File: config.mk
export PLATFORM = ihp-sg13g2
export DESIGN_NAME = timer_stats_engine
export DESIGN_NICKNAME = d
export VERILOG_FILES = /design/src/rtl/timer_stats_pkg.sv /design/src/rtl/timer_stats_edge_det.sv /design/src/rtl/timer_stats_engine.sv
export SDC_FILE = /design/constraint.sdc
export NUM_CORES = 1
export LEC_CHECK = 0
export ABC_AREA = 1
export BUFFER_PORTS_ARGS = -buffer_cell sg13g2_buf_2
export CELL_PAD_IN_SITES_DETAIL_PLACEMENT = 0
export CELL_PAD_IN_SITES_GLOBAL_PLACEMENT = 1
export CORE_MARGIN = 20
export CORE_UTILIZATION = 47
export CTS_CLUSTER_DIAMETER = 80
export DETAILED_ROUTE_END_ITERATION = 8
export GPL_ROUTABILITY_DRIVEN = 1
export PLACE_DENSITY_LB_ADDON = 0.1
export SETUP_SLACK_MARGIN = 0.1
export SLEW_MARGIN = 5
export SYNTH_ARGS = -nofsm -noshare
export SYNTH_HDL_FRONTEND = slang
export SYNTH_SLANG_ARGS = --single-unit
File: constraint.sdc
create_clock -name CLK -period 3.7 [get_ports CLK]
set_input_delay 0.37 -clock CLK [delete_from_list [all_inputs] [get_ports CLK]]
set_output_delay 0.37 -clock CLK [all_outputs]
set_load 0.02 [all_outputs]
File: src/rtl/timer_stats_pkg.sv
// Shared types and elaboration helpers for the interval timer / statistics engine.
package timer_stats_pkg;

  typedef enum logic {
    IDLE_ST = 1'b0,
    MSMT_ST = 1'b1
  } state_e;

  // MIN_VALUE resets to all-ones; the top slices this to its counter width.
  localparam int unsigned MAX_CNT_W = 64;
  localparam logic [MAX_CNT_W-1:0] MIN_RST_VAL = '1;

  // The accumulator must hold a full window of all-ones samples without wrapping.
  function automatic bit acc_w_ok(input int cnt_w, input int log2_w, input int acc_w);
    return acc_w >= cnt_w + (1 << log2_w) - 1;
  endfunction

endpackage

File: src/rtl/timer_stats_edge_det.sv
// Registered rising-edge detector; the event is high the cycle after the input rises.
module timer_stats_edge_det (
  input  logic clk,
  input  logic rst_n,
  input  logic in_sig,
  output logic evt
);

  logic prev_q, prev_d;
  logic evt_q, evt_d;

  always_comb begin
    prev_d = in_sig;
    evt_d  = in_sig & ~prev_q;
  end

  // History clears on reset so a level already high at release yields an edge.
  always_ff @(posedge clk or negedge rst_n) begin
    if (!rst_n) begin
      prev_q <= 1'b0;
      evt_q  <= 1'b0;
    end else begin
      prev_q <= prev_d;
      evt_q  <= evt_d;
    end
  end

  assign evt = evt_q;

endmodule

File: src/rtl/timer_stats_engine.sv
// Start/stop interval timer with power-of-two windowed averaging and min/max/count stats.
module timer_stats_engine
  import timer_stats_pkg::*;
#(
  parameter int CNT_W  = 32,
  parameter int LOG2_W = 5,
  parameter int ACC_W  = 64
) (
  input  logic              CLK,
  input  logic              RESETN,
  input  logic              START_TIMER,
  input  logic              STOP_TIMER,
  input  logic              ABORT,
  input  logic              AVG_ENABLE,
  input  logic [LOG2_W-1:0] AVG_LOG2,
  input  logic              CLEAR_STATS,
  output logic              BUSY,
  output logic [CNT_W-1:0]  MSMT_VALUE,
  output logic              MSMT_VALID,
  output logic              MSMT_OVF,
  output logic [CNT_W-1:0]  AVG_VALUE,
  output logic              AVG_VALID,
  output logic [CNT_W-1:0]  MIN_VALUE,
  output logic [CNT_W-1:0]  MAX_VALUE,
  output logic [31:0]       MSMT_COUNT,
  output logic              STATS_OVF
);

  localparam int WC_W = 1 << LOG2_W;
  localparam logic [WC_W-1:0] WC_ONE = {{(WC_W-1){1'b0}}, 1'b1};
  localparam logic [CNT_W-1:0] MIN_RST = MIN_RST_VAL[CNT_W-1:0];

  if (!acc_w_ok(CNT_W, LOG2_W, ACC_W) || CNT_W > MAX_CNT_W) begin : g_bad_params
    $error("timer_stats_engine: ACC_W too small for CNT_W/LOG2_W, or CNT_W too wide");
  end

  logic start_evt, stop_evt, en_evt;

  timer_stats_edge_det u_start_det (.clk(CLK), .rst_n(RESETN), .in_sig(START_TIMER), .evt(start_evt));
  timer_stats_edge_det u_stop_det  (.clk(CLK), .rst_n(RESETN), .in_sig(STOP_TIMER),  .evt(stop_evt));
  timer_stats_edge_det u_en_det    (.clk(CLK), .rst_n(RESETN), .in_sig(AVG_ENABLE),  .evt(en_evt));

  state_e             state_q, state_d;
  logic [CNT_W-1:0]   cnt_q, cnt_d;
  logic               ovf_q, ovf_d;
  logic [CNT_W-1:0]   msmt_value_q, msmt_value_d;
  logic               msmt_valid_q, msmt_valid_d;
  logic               msmt_ovf_q, msmt_ovf_d;
  logic [CNT_W-1:0]   min_q, min_d;
  logic [CNT_W-1:0]   max_q, max_d;
  logic [31:0]        count_q, count_d;
  logic               stats_ovf_q, stats_ovf_d;
  logic [ACC_W-1:0]   acc_q, acc_d;
  logic [WC_W-1:0]    wcnt_q, wcnt_d;
  logic [LOG2_W-1:0]  k_q, k_d;
  logic [CNT_W-1:0]   avg_value_q, avg_value_d;
  logic               avg_valid_q, avg_valid_d;

  logic               cnt_at_max;
  logic [CNT_W-1:0]   cnt_next;
  logic               ovf_next;
  logic               done;

  // Counter and FSM. The interval is reported from cnt_next so that the
  // cycle of the stop event itself is counted.
  always_comb begin
    state_d    = state_q;
    cnt_d      = '0;
    ovf_d      = 1'b0;
    done       = 1'b0;
    cnt_at_max = &cnt_q;
    cnt_next   = cnt_at_max ? cnt_q : cnt_q + CNT_W'(1);
    ovf_next   = ovf_q | cnt_at_max;
    case (state_q)
      IDLE_ST: begin
        if (start_evt) state_d = MSMT_ST;
      end
      MSMT_ST: begin
        cnt_d = cnt_next;
        ovf_d = ovf_next;
        if (ABORT) begin
          state_d = IDLE_ST;
          cnt_d   = '0;
          ovf_d   = 1'b0;
        end else if (stop_evt) begin
          state_d = IDLE_ST;
          cnt_d   = '0;
          ovf_d   = 1'b0;
          done    = 1'b1;
        end
      end
      default: state_d = IDLE_ST;
    endcase

    msmt_valid_d = done;
    msmt_value_d = done ? cnt_next : msmt_value_q;
    msmt_ovf_d   = done ? ovf_next : msmt_ovf_q;
  end

  // Min/max/count statistics; a coincident clear drops the sample.
  always_comb begin
    min_d       = min_q;
    max_d       = max_q;
    count_d     = count_q;
    stats_ovf_d = stats_ovf_q;
    if (CLEAR_STATS) begin
      min_d       = MIN_RST;
      max_d       = '0;
      count_d     = '0;
      stats_ovf_d = 1'b0;
    end else if (msmt_valid_q) begin
      count_d     = count_q + 32'd1;
      stats_ovf_d = stats_ovf_q | msmt_ovf_q;
      if (msmt_value_q < min_q) min_d = msmt_value_q;
      if (msmt_value_q > max_q) max_d = msmt_value_q;
    end
  end

  logic [LOG2_W-1:0] k_eff;
  logic [WC_W-1:0]   win_max;
  logic [ACC_W-1:0]  acc_sum;

  // Windowed averaging; k only changes on enable edge or window completion.
  always_comb begin
    k_eff       = en_evt ? AVG_LOG2 : k_q;
    k_d         = k_eff;
    win_max     = (WC_ONE << k_eff) - WC_ONE;
    acc_sum     = acc_q + ACC_W'(msmt_value_q);
    acc_d       = acc_q;
    wcnt_d      = wcnt_q;
    avg_valid_d = 1'b0;
    avg_value_d = avg_value_q;
    if (!AVG_ENABLE) begin
      acc_d  = '0;
      wcnt_d = '0;
    end else if (msmt_valid_q) begin
      if (wcnt_q == win_max) begin
        avg_value_d = CNT_W'(acc_sum >> k_eff);
        avg_valid_d = 1'b1;
        acc_d       = '0;
        wcnt_d      = '0;
        k_d         = AVG_LOG2;
      end else begin
        acc_d  = acc_sum;
        wcnt_d = wcnt_q + WC_ONE;
      end
    end
  end

  always_ff @(posedge CLK or negedge RESETN) begin
    if (!RESETN) begin
      state_q      <= IDLE_ST;
      cnt_q        <= '0;
      ovf_q        <= 1'b0;
      msmt_value_q <= '0;
      msmt_valid_q <= 1'b0;
      msmt_ovf_q   <= 1'b0;
      min_q        <= MIN_RST;
      max_q        <= '0;
      count_q      <= '0;
      stats_ovf_q  <= 1'b0;
      acc_q        <= '0;
      wcnt_q       <= '0;
      k_q          <= '0;
      avg_value_q  <= '0;
      avg_valid_q  <= 1'b0;
    end else begin
      state_q      <= state_d;
      cnt_q        <= cnt_d;
      ovf_q        <= ovf_d;
      msmt_value_q <= msmt_value_d;
      msmt_valid_q <= msmt_valid_d;
      msmt_ovf_q   <= msmt_ovf_d;
      min_q        <= min_d;
      max_q        <= max_d;
      count_q      <= count_d;
      stats_ovf_q  <= stats_ovf_d;
      acc_q        <= acc_d;
      wcnt_q       <= wcnt_d;
      k_q          <= k_d;
      avg_value_q  <= avg_value_d;
      avg_valid_q  <= avg_valid_d;
    end
  end

  assign BUSY       = (state_q == MSMT_ST);
  assign MSMT_VALUE = msmt_value_q;
  assign MSMT_VALID = msmt_valid_q;
  assign MSMT_OVF   = msmt_ovf_q;
  assign AVG_VALUE  = avg_value_q;
  assign AVG_VALID  = avg_valid_q;
  assign MIN_VALUE  = min_q;
  assign MAX_VALUE  = max_q;
  assign MSMT_COUNT = count_q;
  assign STATS_OVF  = stats_ovf_q;

endmodule

Yosys cells after proc, flatten, opt, wreduce, memory -nomap -nowiden:

Cells that the tools add are included.

* memories kept: 0
* bits in read-only memories: 0
* register bits after elaboration: 305
* bits in latches: 0
* memory bits (writable): 0

* magnitude comparators: 2
* add/sub/neg operators: 5
* equal/unequal tests: 2
* reductions and logical operators: 7
* shift operators: 2
* $mul: 0
* div/mod/pow operators: 0
* bitwise logic cells: 9
* mux-type cells: 37

Operator list (count)
* 32-bit 2-to-1 mux: 15
* 64-bit 2-to-1 mux: 3
* 32-bit by 1-bit adder with 32-bit output, second input constant: 3
* 64-bit by 32-bit adder with 64-bit output: 1
* 64-bit by 5-bit >> shifter with 32-bit output: 1
* 32-bit == test: 1
* 32-bit > comparator: 1
* 32-bit less-than comparator: 1
* 32-bit AND reduction: 1
* 1-bit by 5-bit << shifter with 32-bit output, first input constant: 1
* 32-bit by 1-bit subtractor with 32-bit output, second input constant: 1
* 5-bit 2-to-1 mux: 4
* 1-bit 2-to-1 mux: 14
* 2-bit nonzero test: 3
* 1-bit NOT: 4
* 2-bit AND reduction: 2
* 1-bit AND: 3
* 3-bit AND reduction: 1
* 2-bit by 1-bit != test with 1-bit output, second input constant: 1
* 1-bit OR: 2
* 1-bit case mux with 2 select lines: 1

Depth between registers and ports, before layout:

Gate-level depths: netlist of run 1.

* depth in word-level cells: 7
* depth in mapped cells: 46
* depth with buffers taken out: 46

Cells and area by module:

From an unflattened synthesis of run 1, not the netlist that was laid out.

* cell total of the unflattened synthesis: 2809
* area, all modules: 36119.5 um2

Modules (own cells, without submodules)
* timer_stats_engine: cells an instance 2797, times used 1, sequential area each 14598.7 um2, area each 35771.2 um2
* timer_stats_edge_det: cells an instance 4, times used 3, sequential area each 98.0 um2, area each 116.1 um2

Worst setup path after synthesis of run 1:

No wires, ideal clock.

* path kind: register -> register
* start: reg cnt_q[0]
* end: reg msmt_value_q[10] (netlist: MSMT_VALUE[10])
* stages on the path, launching flop included: 41
* data arrival time: 2795 ps
* path slack: 780 ps
* path buffers: 2
* setup time: 125 ps
* clock period less this slack: 2920 ps
* cell sequence: dfrbpq_1 -> nand2_2 -> nor2_2 -> and2_2 -> nand2_2 -> nor2_2 -> inv_2 -> nor2_2 -> inv_2 -> nor2_2 -> and2_2 -> nand2_2 -> nor2_2 -> inv_2 -> nor2_2 -> inv_2 -> nor2_2 -> and2_2 -> (+5 left out) -> nor2_2 -> and2_2 -> nand2_2 -> nor2_2 -> and2_2 -> nand2_2 -> nor2_2 -> nand2_2 -> nor2_2 -> nand2_2 -> nor2_2 -> nand2_2 -> inv_4 -> nand2b_2 -> buf_8 -> buf_8 -> and3_1 -> a21oi_2

* longest elaborated chain between the ends: 2
* elaborated cells on any way between the ends: 3
* classes of those cells: add/sub: 1; mux: 1; reduce/logical: 1

RTL lines
* from (decl): RTL line timer_stats_engine.sv:44 `logic [CNT_W-1:0] cnt_q, cnt_d;`
* from (signal assigned): RTL line timer_stats_engine.sv:169 `cnt_q <= cnt_d;`
* 32-bit by 1-bit adder with 32-bit output or 32-bit AND reduction (tied branches): RTL line timer_stats_engine.sv:72, timer_stats_engine.sv:71
* 32-bit 2-to-1 mux (*): RTL line timer_stats_engine.sv:72 `cnt_next = cnt_at_max ? cnt_q : cnt_q + CNT_W'(1);`
* to (signal assigned): RTL line timer_stats_engine.sv:171 `msmt_value_q <= msmt_value_d;`
* to (decl): RTL line timer_stats_engine.sv:46 `logic [CNT_W-1:0] msmt_value_q, msmt_value_d;`

Mark *: on every way between the ends. The rest lies on a longest branch, timed or not.
A chain may end at the register's enable or synchronous reset.

Worst setup path after layout of run 1:

* start: reg cnt_q[0]
* end: reg msmt_value_q[4] (netlist: MSMT_VALUE[4])

The elaborated chain is that of the path after synthesis.

==> summary.md, run 1 <==
| Metric | Value |
|---|---|
| Slowest stage cell, crit path | dfrbpq_1 |
| Crit path kind | flop to flop |
| Peak VDD IR | 0.00957 V |
| Cells after Synth | 2824 |
| Antenna Cells | 0 |
| Total chip power | 9.91 mW |
| Total gr overflow | 0 |
| Yosys cell types | 37 |
| Drt first pass iters | 5 |
| Commonest non-fill, non-tap cell in the layout | nand2_1 |
| Post-route insts no fill | 3123 |
| DRC viols | 0 |
| Avg Inst Size Synth | 12.8 sq um |
| I/O Pins | 177 |
| Register area share after synthesis | 0.412 |
| First-pass GRT wire length | 133 mm |
| Sw Share | 0.252 |
| Layout cell share with drive strength beyond 1 | 0.123 |
| Row Count | 72 |
| Clk buf depth | 3 |
| Routed len/inst | 27.4 um |
| Static Leak | 2340 nW |
| Ranking of synthesized cells by area | dfrbpq_1 (41%), nand2_1 (11%), nand3_1 (6.3%), o21ai_1 (6.1%), nor2_1 (5.4%) |
| Clk pwr share | 0.326 |
| Count of final setup violators | 0 |
| Cell Pwr Density | 244 mW/mm^2 |
| Worst-Skew Late Latency | 0.34 ns |
| TNS Setup | 0 ns |
| Final core occ | 0.538 |
| Final period utilization | 0.906 |
| FMAX | 298 MHz |
| Final worst setup slack | 0.349 ns |
| Die X | 317 um |
| Syn nets | 2836 |
| Crit-path max cell delay | 0.22 ns |
| Crit path required time | 3.90 ns |
| CP Capture Type | flop |
| Antenna Nets Post-Route | 0 |
| Vias in the first global route | 19531 |
| Combinational fraction of design power | 0.185 |
| Tmin final | 3.35 ns |
| Core box area | 0.0754 sq mm |
| # clock sinks | 304 |
| Int Power | 7.41 mW |
| H-tree depth | 3 |
| Largest net degree at the start of global routing | 9 |
| Layout area overhead | 12.2% |
| Via-to-Cell Ratio | 6.16 |
| Starting Density | 0.480 |
| Skew final | 0.0168 ns |
| Placed cells | 3050 |
| Synth Cell Area | 0.0361 sq mm |
| YS warnings | 1 |
| Root Buffer | buf_8 |
| Tap cells | 0 |
| DIE HEIGHT | 317 um |
| Hold Startpoint | START_TIMER |
| Startpoint types | flop |
| Crit path from | cnt_q[0]$_DFF_PN0_ |
| Port Buf Inserts | 176 |
| Status | finished clean |
| Psw | 2.50 mW |
| Via count | 19242 |
| #FFs+latches synth | 304 |
| Crit path max fanout | 8 |
| Die area | 0.101 sq mm |
| Tightest Hold Check Type | primary input to flop |
| CTS clk-pin slew, worst paths | 0.03 ns |
| # hold bufs at CTS | 0 |
| Final hold violations | 0 |
| Crit path top cell by count | nor2_2 |
| GPL Wtd Cong | 0.551 |
| Final Slew Violations | 0 |
| CTS buffer count | 50 |
| Measured slew at the worst slew-check pin | 0.432 ns |
| Filler Cell Count | 4535 |
| DRT iter0 DRCs | 928 |
| Max-fanout violation count | 0 |
| Pre-CTS setup slack | 0.276 ns |
| Max cap viols | 0 |
| CTS tree | built |
| Top-area cell type share of the netlist area | 0.412 |
| Cell taking the most area after synthesis | dfrbpq_1 |
| Worst Path Arrival | 3.55 ns |
| Most frequent cells in the layout | nand2_1 (538), inv_1 (351), dfrbpq_1 (304) |
| Detailed-placement wirelength estimate | 70.0 mm |
| Initial antenna violation count | 0 |
| Seq pwr share | 0.489 |
| Max_slew headroom | 0.828 |
| Worst r2r src | cnt_q[0]$_DFF_PN0_ |
| RSZ-0062 raised after global routing | true |
| Global Route Usage Sum | 0.109 |
| Routed WL | 85.6 mm |
| Final nets | 3123 |
## synth_stat cells (all sizes together)
cell	instances
dfrbpq	304
nand3b	6
o21ai	244
nand2b	32
nand3	251
a21oi	192
and2	35
buf	172
a22oi	20
and3	33
nor4	21
or2	1
inv	370
nand4	19
and4	1
nor3	71
nor2	301
nor2b	37
mux2	3
xnor2	73
xor2	8
a221oi	15
nand2	581
a21o	34
## power groups by stage
stage | sequential (mW) | clock [mW] | combinational (mW)
after floorplan | 4.81 | 0 | 1.26
after global placement | 4.88 | 0 | 1.80
final | 4.85 | 3.24 | 1.83
after CTS | 4.85 | 3.25 | 1.82
after detailed placement | 4.88 | 0 | 1.81
after global routing | 4.87 | 3.39 | 2.04
## cells by family (layout without fill, tap and decap cells)
| logic type | after synthesis | count (layout) | synth area share |
|---|---|---|---|
| buffers and inverters | 542 | 841 | 0.0985 |
| XOR/XNOR | 81 | 81 | 0.0325 |
| flip-flops | 304 | 304 | 0.412 |
| multiplexers | 3 | 3 | 0.00151 |
| AO/OA/AOI/OAI | 505 | 505 | 0.136 |
| AND/OR/NAND/NOR | 1389 | 1389 | 0.320 |
## what timing repair did
action                                  in CTS  in global routing
endpoints found under the setup margin       0                 51
resized for setup                            0                  8
setup buffers                                0                  9
## sequential cells by signal (all words and copies together) (netlist names)
name,cells
BUSY,1
MSMT_OVF,1
MSMT_COUNT,32
k_q,5
u_stop_det.evt,1
STATS_OVF,1
MSMT_VALUE,32
u_en_det.evt,1
wcnt_q,32
acc_q,63
MIN_VALUE,32
u_en_det.prev_q,1
MAX_VALUE,32
AVG_VALUE,32
AVG_VALID,1
MSMT_VALID,1
u_start_det.prev_q,1
u_start_det.evt,1
cnt_q,32
u_stop_det.prev_q,1
ovf_q,1
## per-layer routing
metal / part of all wire / wire length, um / up-vias / track usage
Metal3: 0.46 / 39200 / 425 / 0.182
Metal4: 0.030 / 2590 / 6 / 0.00205
Metal1: - / - / 9912 / -
Metal2: 0.51 / 43700 / 8899 / 0.260
Metal5: 0.00041 / 35 / - / 0
## layout make-up
cell class | instances | area [sq um] | share of cell area
clock inverters | 3 | 21.8 | 0.000537
clock buffers | 61 | 2530 | 0.0623
inverters | 370 | 2060 | 0.0508
repair buffers | 407 | 3370 | 0.0831
multi-input cells | 1978 | 17700 | 0.436
flip-flops and latches | 304 | 14900 | 0.367
## metrics by stage
stage,instance area (sq um),hold WS [ns]
finish,40600,0.127
global route,40600,0.0720
CTS,40500,0.0833
detailed placement,37900,0.219
global placement,37900,0.218
floorplan,36100,0.214
## path summary, 6_finish.rpt
path	cells past startpoint	endpoint	slack, ns
max in group asynchronous	6	MIN_VALUE[29]$_DFFE_PN1P_	2.31
worst min-delay path	1	u_start_det.prev_q$_DFF_PN0_	0.13
worst max-delay path	40	MSMT_VALUE[4]$_DFFE_PN0P_	0.35
worst min register to register	1	u_start_det.evt$_DFF_PN0_	0.23
min in group asynchronous	1	wcnt_q[9]$_DFFE_PN0P_	0.29
worst max register to register	40	MSMT_VALUE[4]$_DFFE_PN0P_	0.35
## worst max-delay path: cells and delay by family (launching register included)
kind | cells | cell delay, ns
simple gates | 30 | 2.44
flops | 1 | 0.22
buf+inv | 9 | 0.53
compound gates | 1 | 0.06
No activity file was read; power rests on OpenSTA's default activity.
==> run 2: changes to the inputs <==
--- a/config.mk
+++ b/config.mk
@@ -10,7 +10,8 @@
 export CELL_PAD_IN_SITES_DETAIL_PLACEMENT = 0
 export CELL_PAD_IN_SITES_GLOBAL_PLACEMENT = 1
 export CORE_MARGIN = 20
-export CORE_UTILIZATION = 47
+export CORE_UTILIZATION = 48
+export CTS_BUF_LIST = sg13g2_buf_4 sg13g2_buf_8
 export CTS_CLUSTER_DIAMETER = 80
 export DETAILED_ROUTE_END_ITERATION = 8
 export GPL_ROUTABILITY_DRIVEN = 1
==> summary.md, run 2 (synthesis gave the netlist of run 1 again) <==
| Metric | Value |
|---|---|
| Crit path required time | 3.88 ns (-0.02 ns) |
| Port Buf Inserts | 176 (unchanged) |
| Commonest non-fill, non-tap cell in the layout | nand2_1 |
| Core box area | 0.0736 sq mm (-2.4%) |
| Layout area overhead | 9.31% |
| Worst r2r src | cnt_q[0]$_DFF_PN0_ |
| Max FFs per register | 63 (unchanged) |
| Antenna Nets Post-Route | 0 (unchanged) |
| Filler Cell Count | 4422 (-2.5%) |
| Crit-path max cell delay | 0.21 ns (about the same) |
| Slowest stage cell, crit path | dfrbpq_2 |
| CTS tree | built |
| CTS clk-pin slew, worst paths | 0.03 ns (about the same) |
| Largest net degree at the start of global routing | 9 (unchanged) |
| TNS Setup | 0 ns (unchanged) |
| Top reg by flops | acc_q |
| Final hold violations | 0 (unchanged) |
| Max-fanout violation count | 0 (unchanged) |
| Clk buf depth | 3 (unchanged) |
| Total gr overflow | 0 (unchanged) |
| Die area | 0.0989 sq mm (-1.8%) |
| Worst-Skew Late Latency | 0.32 ns (-0.02 ns) |
| FMAX | 302 MHz (+1.3%) |
| Max cap viols | 0 (unchanged) |
| Crit path max fanout | 8 (unchanged) |
| Die X | 314 um (-0.92%) |
| Final Slew Violations | 0 (unchanged) |
| Root Buffer | buf_8 |
| Static Leak | 2260 nW (-3.0%) |
| Placed cells | 3057 (+0.23%) |
| Total chip power | 8.76 mW (-12%) |
| Crit path top cell by count | nor2_2 |
| Global Route Usage Sum | 0.111 (+0.00178) |
| Tightest Hold Check Type | primary input to flop |
| Worst Hold Path Cells | 1 (unchanged) |
| First-pass GRT wire length | 131 mm (-1.3%) |
| Worst R2R End | MSMT_VALUE[13]$_DFFE_PN0P_ |
| Count of final setup violators | 0 (unchanged) |
| Dpl cell area | 0.0379 sq mm (about the same) |
| Peak VDD IR | 0.0103 V (+7.9%) |
| Via-to-Cell Ratio | 6.16 (about the same) |
| Routed len/inst | 27.0 um (-1.4%) |
| Tmin final | 3.31 ns (-0.0444 ns) |
| Crit path kind | flop to flop |
| GPL Wtd Cong | 0.519 (-5.8%) |
| Reg-to-reg slack, setup | 0.39 ns (+0.04 ns) |
| Tap cells | 0 (unchanged) |
| Post-route insts no fill | 3133 (+0.32%) |
| Layout cell share with drive strength beyond 1 | 0.125 (+0.00184) |
| Max_slew headroom | 0.782 (-0.0459) |
| Via count | 19299 (+0.30%) |
| H-tree depth | 3 (unchanged) |
| Status | finished clean |
| DRT iter0 DRCs | 982 (+5.8%) |
| Startpoint types | flop |
| Initial antenna violation count | 0 (unchanged) |
| Measured slew at the worst slew-check pin | 0.547 ns (+0.115 ns) |
| Hold Path Sink | u_start_det.prev_q$_DFF_PN0_ |
| DIE HEIGHT | 314 um (-0.92%) |
| Worst reg2reg path depth | 40 (unchanged) |
| Worst Path Arrival | 3.48 ns (-0.07 ns) |
| Final nets | 3131 (+0.26%) |
| Starting Density | 0.491 (+0.0119) |
| I/O Pins | 177 (unchanged) |
| CTS buffer count | 50 (unchanged) |
| Routed WL | 84.7 mm (-1.0%) |
| Hold Startpoint | START_TIMER |
| Row Count | 71 (-1.4%) |
| Most frequent cells in the layout | nand2_1 (538), inv_1 (351), dfrbpq_1 (302) |
| CP Capture Type | flop |
| Design Area, Final | 0.0395 sq mm (-2.6%) |
| Final period utilization | 0.894 (-0.0120) |
| Reg area | 0.0149 sq mm (about the same) |
| Vias in the first global route | 19570 (+0.20%) |
| Detailed-placement wirelength estimate | 69.3 mm (-1.0%) |
| Multi-input logic area | 0.0177 sq mm (about the same) |
| RSZ-0062 raised after global routing | false |
| Antenna Cells | 0 (unchanged) |
| DRC viols | 0 (unchanged) |
| Cell Pwr Density | 222 mW/mm^2 (-9.3%) |
| Skew final | 0.0166 ns (-0.000243 ns) |
| # clock sinks | 304 (unchanged) |
| Drt first pass iters | 5 (unchanged) |
## run 2: cell type report
cell class              count  share of cell area
multi-input cells        1978               0.448
flip-flops and latches    304               0.377
repair buffers            415              0.0859
inverters                 370              0.0521
clock buffers              59              0.0352
clock inverters             7             0.00138
## run 2: where the power goes
part	total, mW	switching (mW)	internal [mW]
Sequential	4.84	0.185	4.65
Clock	2.09	0.910	1.18
Combinational	1.83	1.25	0.583
## run 2: critical path: cells and delay by family (launching register included)
family                 cells  cell delay [ns]
DFF                        1             0.21
buffers and inverters      9             0.52
and+or+nand+nor           30             2.42
AOI/OAI and AO/OA          1             0.05
## run 2: timing repair
item,in CTS,in global routing
setup buffers,0,10
gates resized for setup,0,12
hold buffers,0,0
setup endpoints to repair,0,64
## run 2: worst max path at each step
stage,start,end,slack [ns],depth (start not counted)
after global placement,MSMT_VALUE[1]$_DFFE_PN0P_,AVG_VALUE[22]$_DFFE_PN0P_,0.27,33
after floorplan,cnt_q[0]$_DFF_PN0_,MSMT_VALUE[10]$_DFFE_PN0P_,0.78,40
after detailed placement,MSMT_VALUE[1]$_DFFE_PN0P_,AVG_VALUE[22]$_DFFE_PN0P_,0.24,33
after global routing,MSMT_VALUE[1]$_DFFE_PN0P_,AVG_VALUE[29]$_DFFE_PN0P_,0.09,35
after CTS,MSMT_VALUE[1]$_DFFE_PN0P_,AVG_VALUE[22]$_DFFE_PN0P_,0.22,33
final,cnt_q[0]$_DFF_PN0_,MSMT_VALUE[13]$_DFFE_PN0P_,0.39,40
## run 2: metal layers
| layer | track usage | wire (um) |
|---|---|---|
| Metal2 | 0.268 | 43500 |
| Metal5 | 0 | 47 |
| Metal4 | 0.00242 | 2680 |
| Metal3 | 0.182 | 38500 |
## run 2: stage by stage
stage / util / worst slack [ns] / hold slack, ns
CTS: 0.535 / 0.219 / 0.119
finish: 0.537 / 0.394 / 0.153
global placement: 0.516 / 0.271 / 0.218
global route: 0.537 / 0.0882 / 0.105
floorplan: - / 0.780 / 0.214
detailed placement: 0.516 / 0.236 / 0.221
==> run 3: changes to the inputs <==
==> constraint.sdc (replaced) <==
create_clock -name CLK -period 3.4 [get_ports CLK]
set_input_delay 0.34 -clock CLK [delete_from_list [all_inputs] [get_ports CLK]]
set_output_delay 0.34 -clock CLK [all_outputs]
set_load 0.02 [all_outputs]
==> summary.md, run 3 (synthesis gave the netlist of run 1 again) <==
| Metric | Value |
|---|---|
| Status | finished clean |
| Startpoint types | flop |
| FMAX | 311 MHz (+2.9%) |
| GPL Wtd Cong | 0.527 (+1.6%) |
| Die area | 0.0989 sq mm (unchanged) |
| Max-fanout violation count | 0 (unchanged) |
| Via count | 19437 (+0.72%) |
| Core box area | 0.0736 sq mm (unchanged) |
| DRC viols | 0 (unchanged) |
| Count of final setup violators | 0 (unchanged) |
| Slowest stage cell, crit path | dfrbpq_2 |
| Max cap viols | 0 (unchanged) |
| Static Leak | 2220 nW (-2.0%) |
| Commonest non-fill, non-tap cell in the layout | nand2_1 |
| CTS clk-pin slew, worst paths | 0.03 ns (about the same) |
| Max_slew headroom | 0.774 (-0.00723) |
| Pre-CTS setup slack | 0.0882 ns (-0.148 ns) |
| Final hold violations | 0 (unchanged) |
| Worst Path Arrival | 3.40 ns (-0.08 ns) |
| Top reg by flops | acc_q |
| CTS tree | built |
| Tap cells | 0 (unchanged) |
| Die X | 314 um (unchanged) |
| CP Capture Type | flop |
| Routed len/inst | 27.1 um (+0.15%) |
| RSZ-0062 raised after global routing | true |
| Layout cell share with drive strength beyond 1 | 0.138 (+0.0127) |
| Final period utilization | 0.945 (+0.0515) |
| Tmin final | 3.21 ns (-0.0929 ns) |
| # clock sinks | 304 (unchanged) |
| Via-to-Cell Ratio | 6.10 (-0.96%) |
| Vias in the first global route | 19595 (+0.13%) |
| Most frequent cells in the layout | nand2_1 (523), inv_1 (351), dfrbpq_1 (295) |
| Worst-Skew Late Latency | 0.32 ns (about the same) |
| Cell Pwr Density | 238 mW/mm^2 (+7.5%) |
| Layout area overhead | 10.9% |
| Crit path top cell by count | nor2_2 |
| Final worst setup slack | 0.187 ns (-0.207 ns) |
| Global Route Usage Sum | 0.112 (+0.000824) |
| Routed WL | 86.2 mm (+1.8%) |
| Measured slew at the worst slew-check pin | 0.566 ns (+0.0181 ns) |
| Antenna Nets Post-Route | 0 (unchanged) |
| Crit-path max cell delay | 0.20 ns (about the same) |
| Port Buf Inserts | 176 (unchanged) |
| Detailed-placement wirelength estimate | 70.0 mm (+1.0%) |
| CTS buffer count | 50 (unchanged) |
| I/O Pins | 177 (unchanged) |
| Final nets | 3185 (+1.7%) |
| Skew final | 0.00888 ns (-0.00772 ns) |
| Starting Density | 0.491 (unchanged) |
| Root Buffer | buf_8 |
| Tightest Hold Check Type | primary input to flop |
| Crit path required time | 3.59 ns (-0.29 ns) |
| Largest net degree at the start of global routing | 9 (unchanged) |
| First-pass GRT wire length | 132 mm (+0.34%) |
| Crit path kind | flop to flop |
| Antenna Cells | 0 (unchanged) |
| Crit path max fanout | 8 (unchanged) |
| Total gr overflow | 0 (unchanged) |
| H-tree depth | 3 (unchanged) |
| Drt first pass iters | 4 (-1) |
| Filler Cell Count | 4452 (+0.68%) |
| Row Count | 71 (unchanged) |
| Initial antenna violation count | 0 (unchanged) |
| Max FFs per register | 63 (unchanged) |
| Total chip power | 9.55 mW (+9.1%) |
| Peak VDD IR | 0.0104 V (+0.91%) |
| Final Slew Violations | 0 (unchanged) |
| DIE HEIGHT | 314 um (unchanged) |
| Clk buf depth | 3 (unchanged) |
| DRT iter0 DRCs | 962 (-2.0%) |
[run 3: final timing paths]
check	startpoint	slack (ns)	end	depth (start not counted)
worst max-delay path	cnt_q[1]$_DFF_PN0_	0.19	MSMT_VALUE[10]$_DFFE_PN0P_	40
worst min-delay path	STOP_TIMER	0.12	u_stop_det.prev_q$_DFF_PN0_	1
worst max register to register	cnt_q[1]$_DFF_PN0_	0.19	MSMT_VALUE[10]$_DFFE_PN0P_	40
worst min register to register	u_stop_det.prev_q$_DFF_PN0_	0.23	u_stop_det.evt$_DFF_PN0_	1
max in group asynchronous	RESETN	1.98	MIN_VALUE[28]$_DFFE_PN1P_	5
min in group asynchronous	RESETN	0.51	acc_q[62]$_DFFE_PN0P_	2
[run 3: final cells by class]
class                      count  area (sq um)  area share
sequential                   304         14900       0.372
timing repair buffer         469          3870      0.0966
clock buffer                  57          1340      0.0335
clock inverter                 8          74.4     0.00186
inverter                     370          2060      0.0514
multi-input combinational   1978         17800       0.445
[run 3: routing by layer]
layer,wire [um],share of wire,global-route usage,up-vias
Metal3,39600,0.46,0.187,456
Metal1,-,-,-,10052
Metal5,39,0.00045,0,-
Metal4,3090,0.036,0.00216,6
Metal2,43500,0.50,0.265,8923
[run 3: worst max-delay path, delay by kind of cell, from the launching register on]
kind                   cells  cell delay, ns
AND/OR/NAND/NOR           30            2.38
buffers and inverters      9            0.47
flip-flops                 1            0.20
AO/OA/AOI/OAI              1            0.05
[run 3: where the power goes]
group | internal [mW] | switching (mW) | total (mW)
clock | 1.25 | 0.993 | 2.25
sequential | 5.07 | 0.203 | 5.27
combinational | 0.657 | 1.38 | 2.04
total | 6.97 | 2.58 | 9.55
[run 3: timing repair]
action / in CTS / in global routing
setup buffers: 1 / 51
hold buffers: 0 / 0
gates resized for setup: 4 / 58
endpoints found under the setup margin: 20 / 120
pin swaps: 0 / 35
hold endpoints to repair: 0 / 0
[run 3: metrics by stage]
step	setup TNS, ns	cells	instance area, sq um	utilization	hold WS (ns)
finish	0	3186	40100	0.545	0.121
global route	-0.00329	3186	40100	0.545	0.0647
CTS	0	3135	39500	0.537	0.0807
detailed placement	0	3069	38100	0.517	0.222
global placement	0	3069	38100	0.517	0.218
floorplan	0	2824	36100	-	0.214
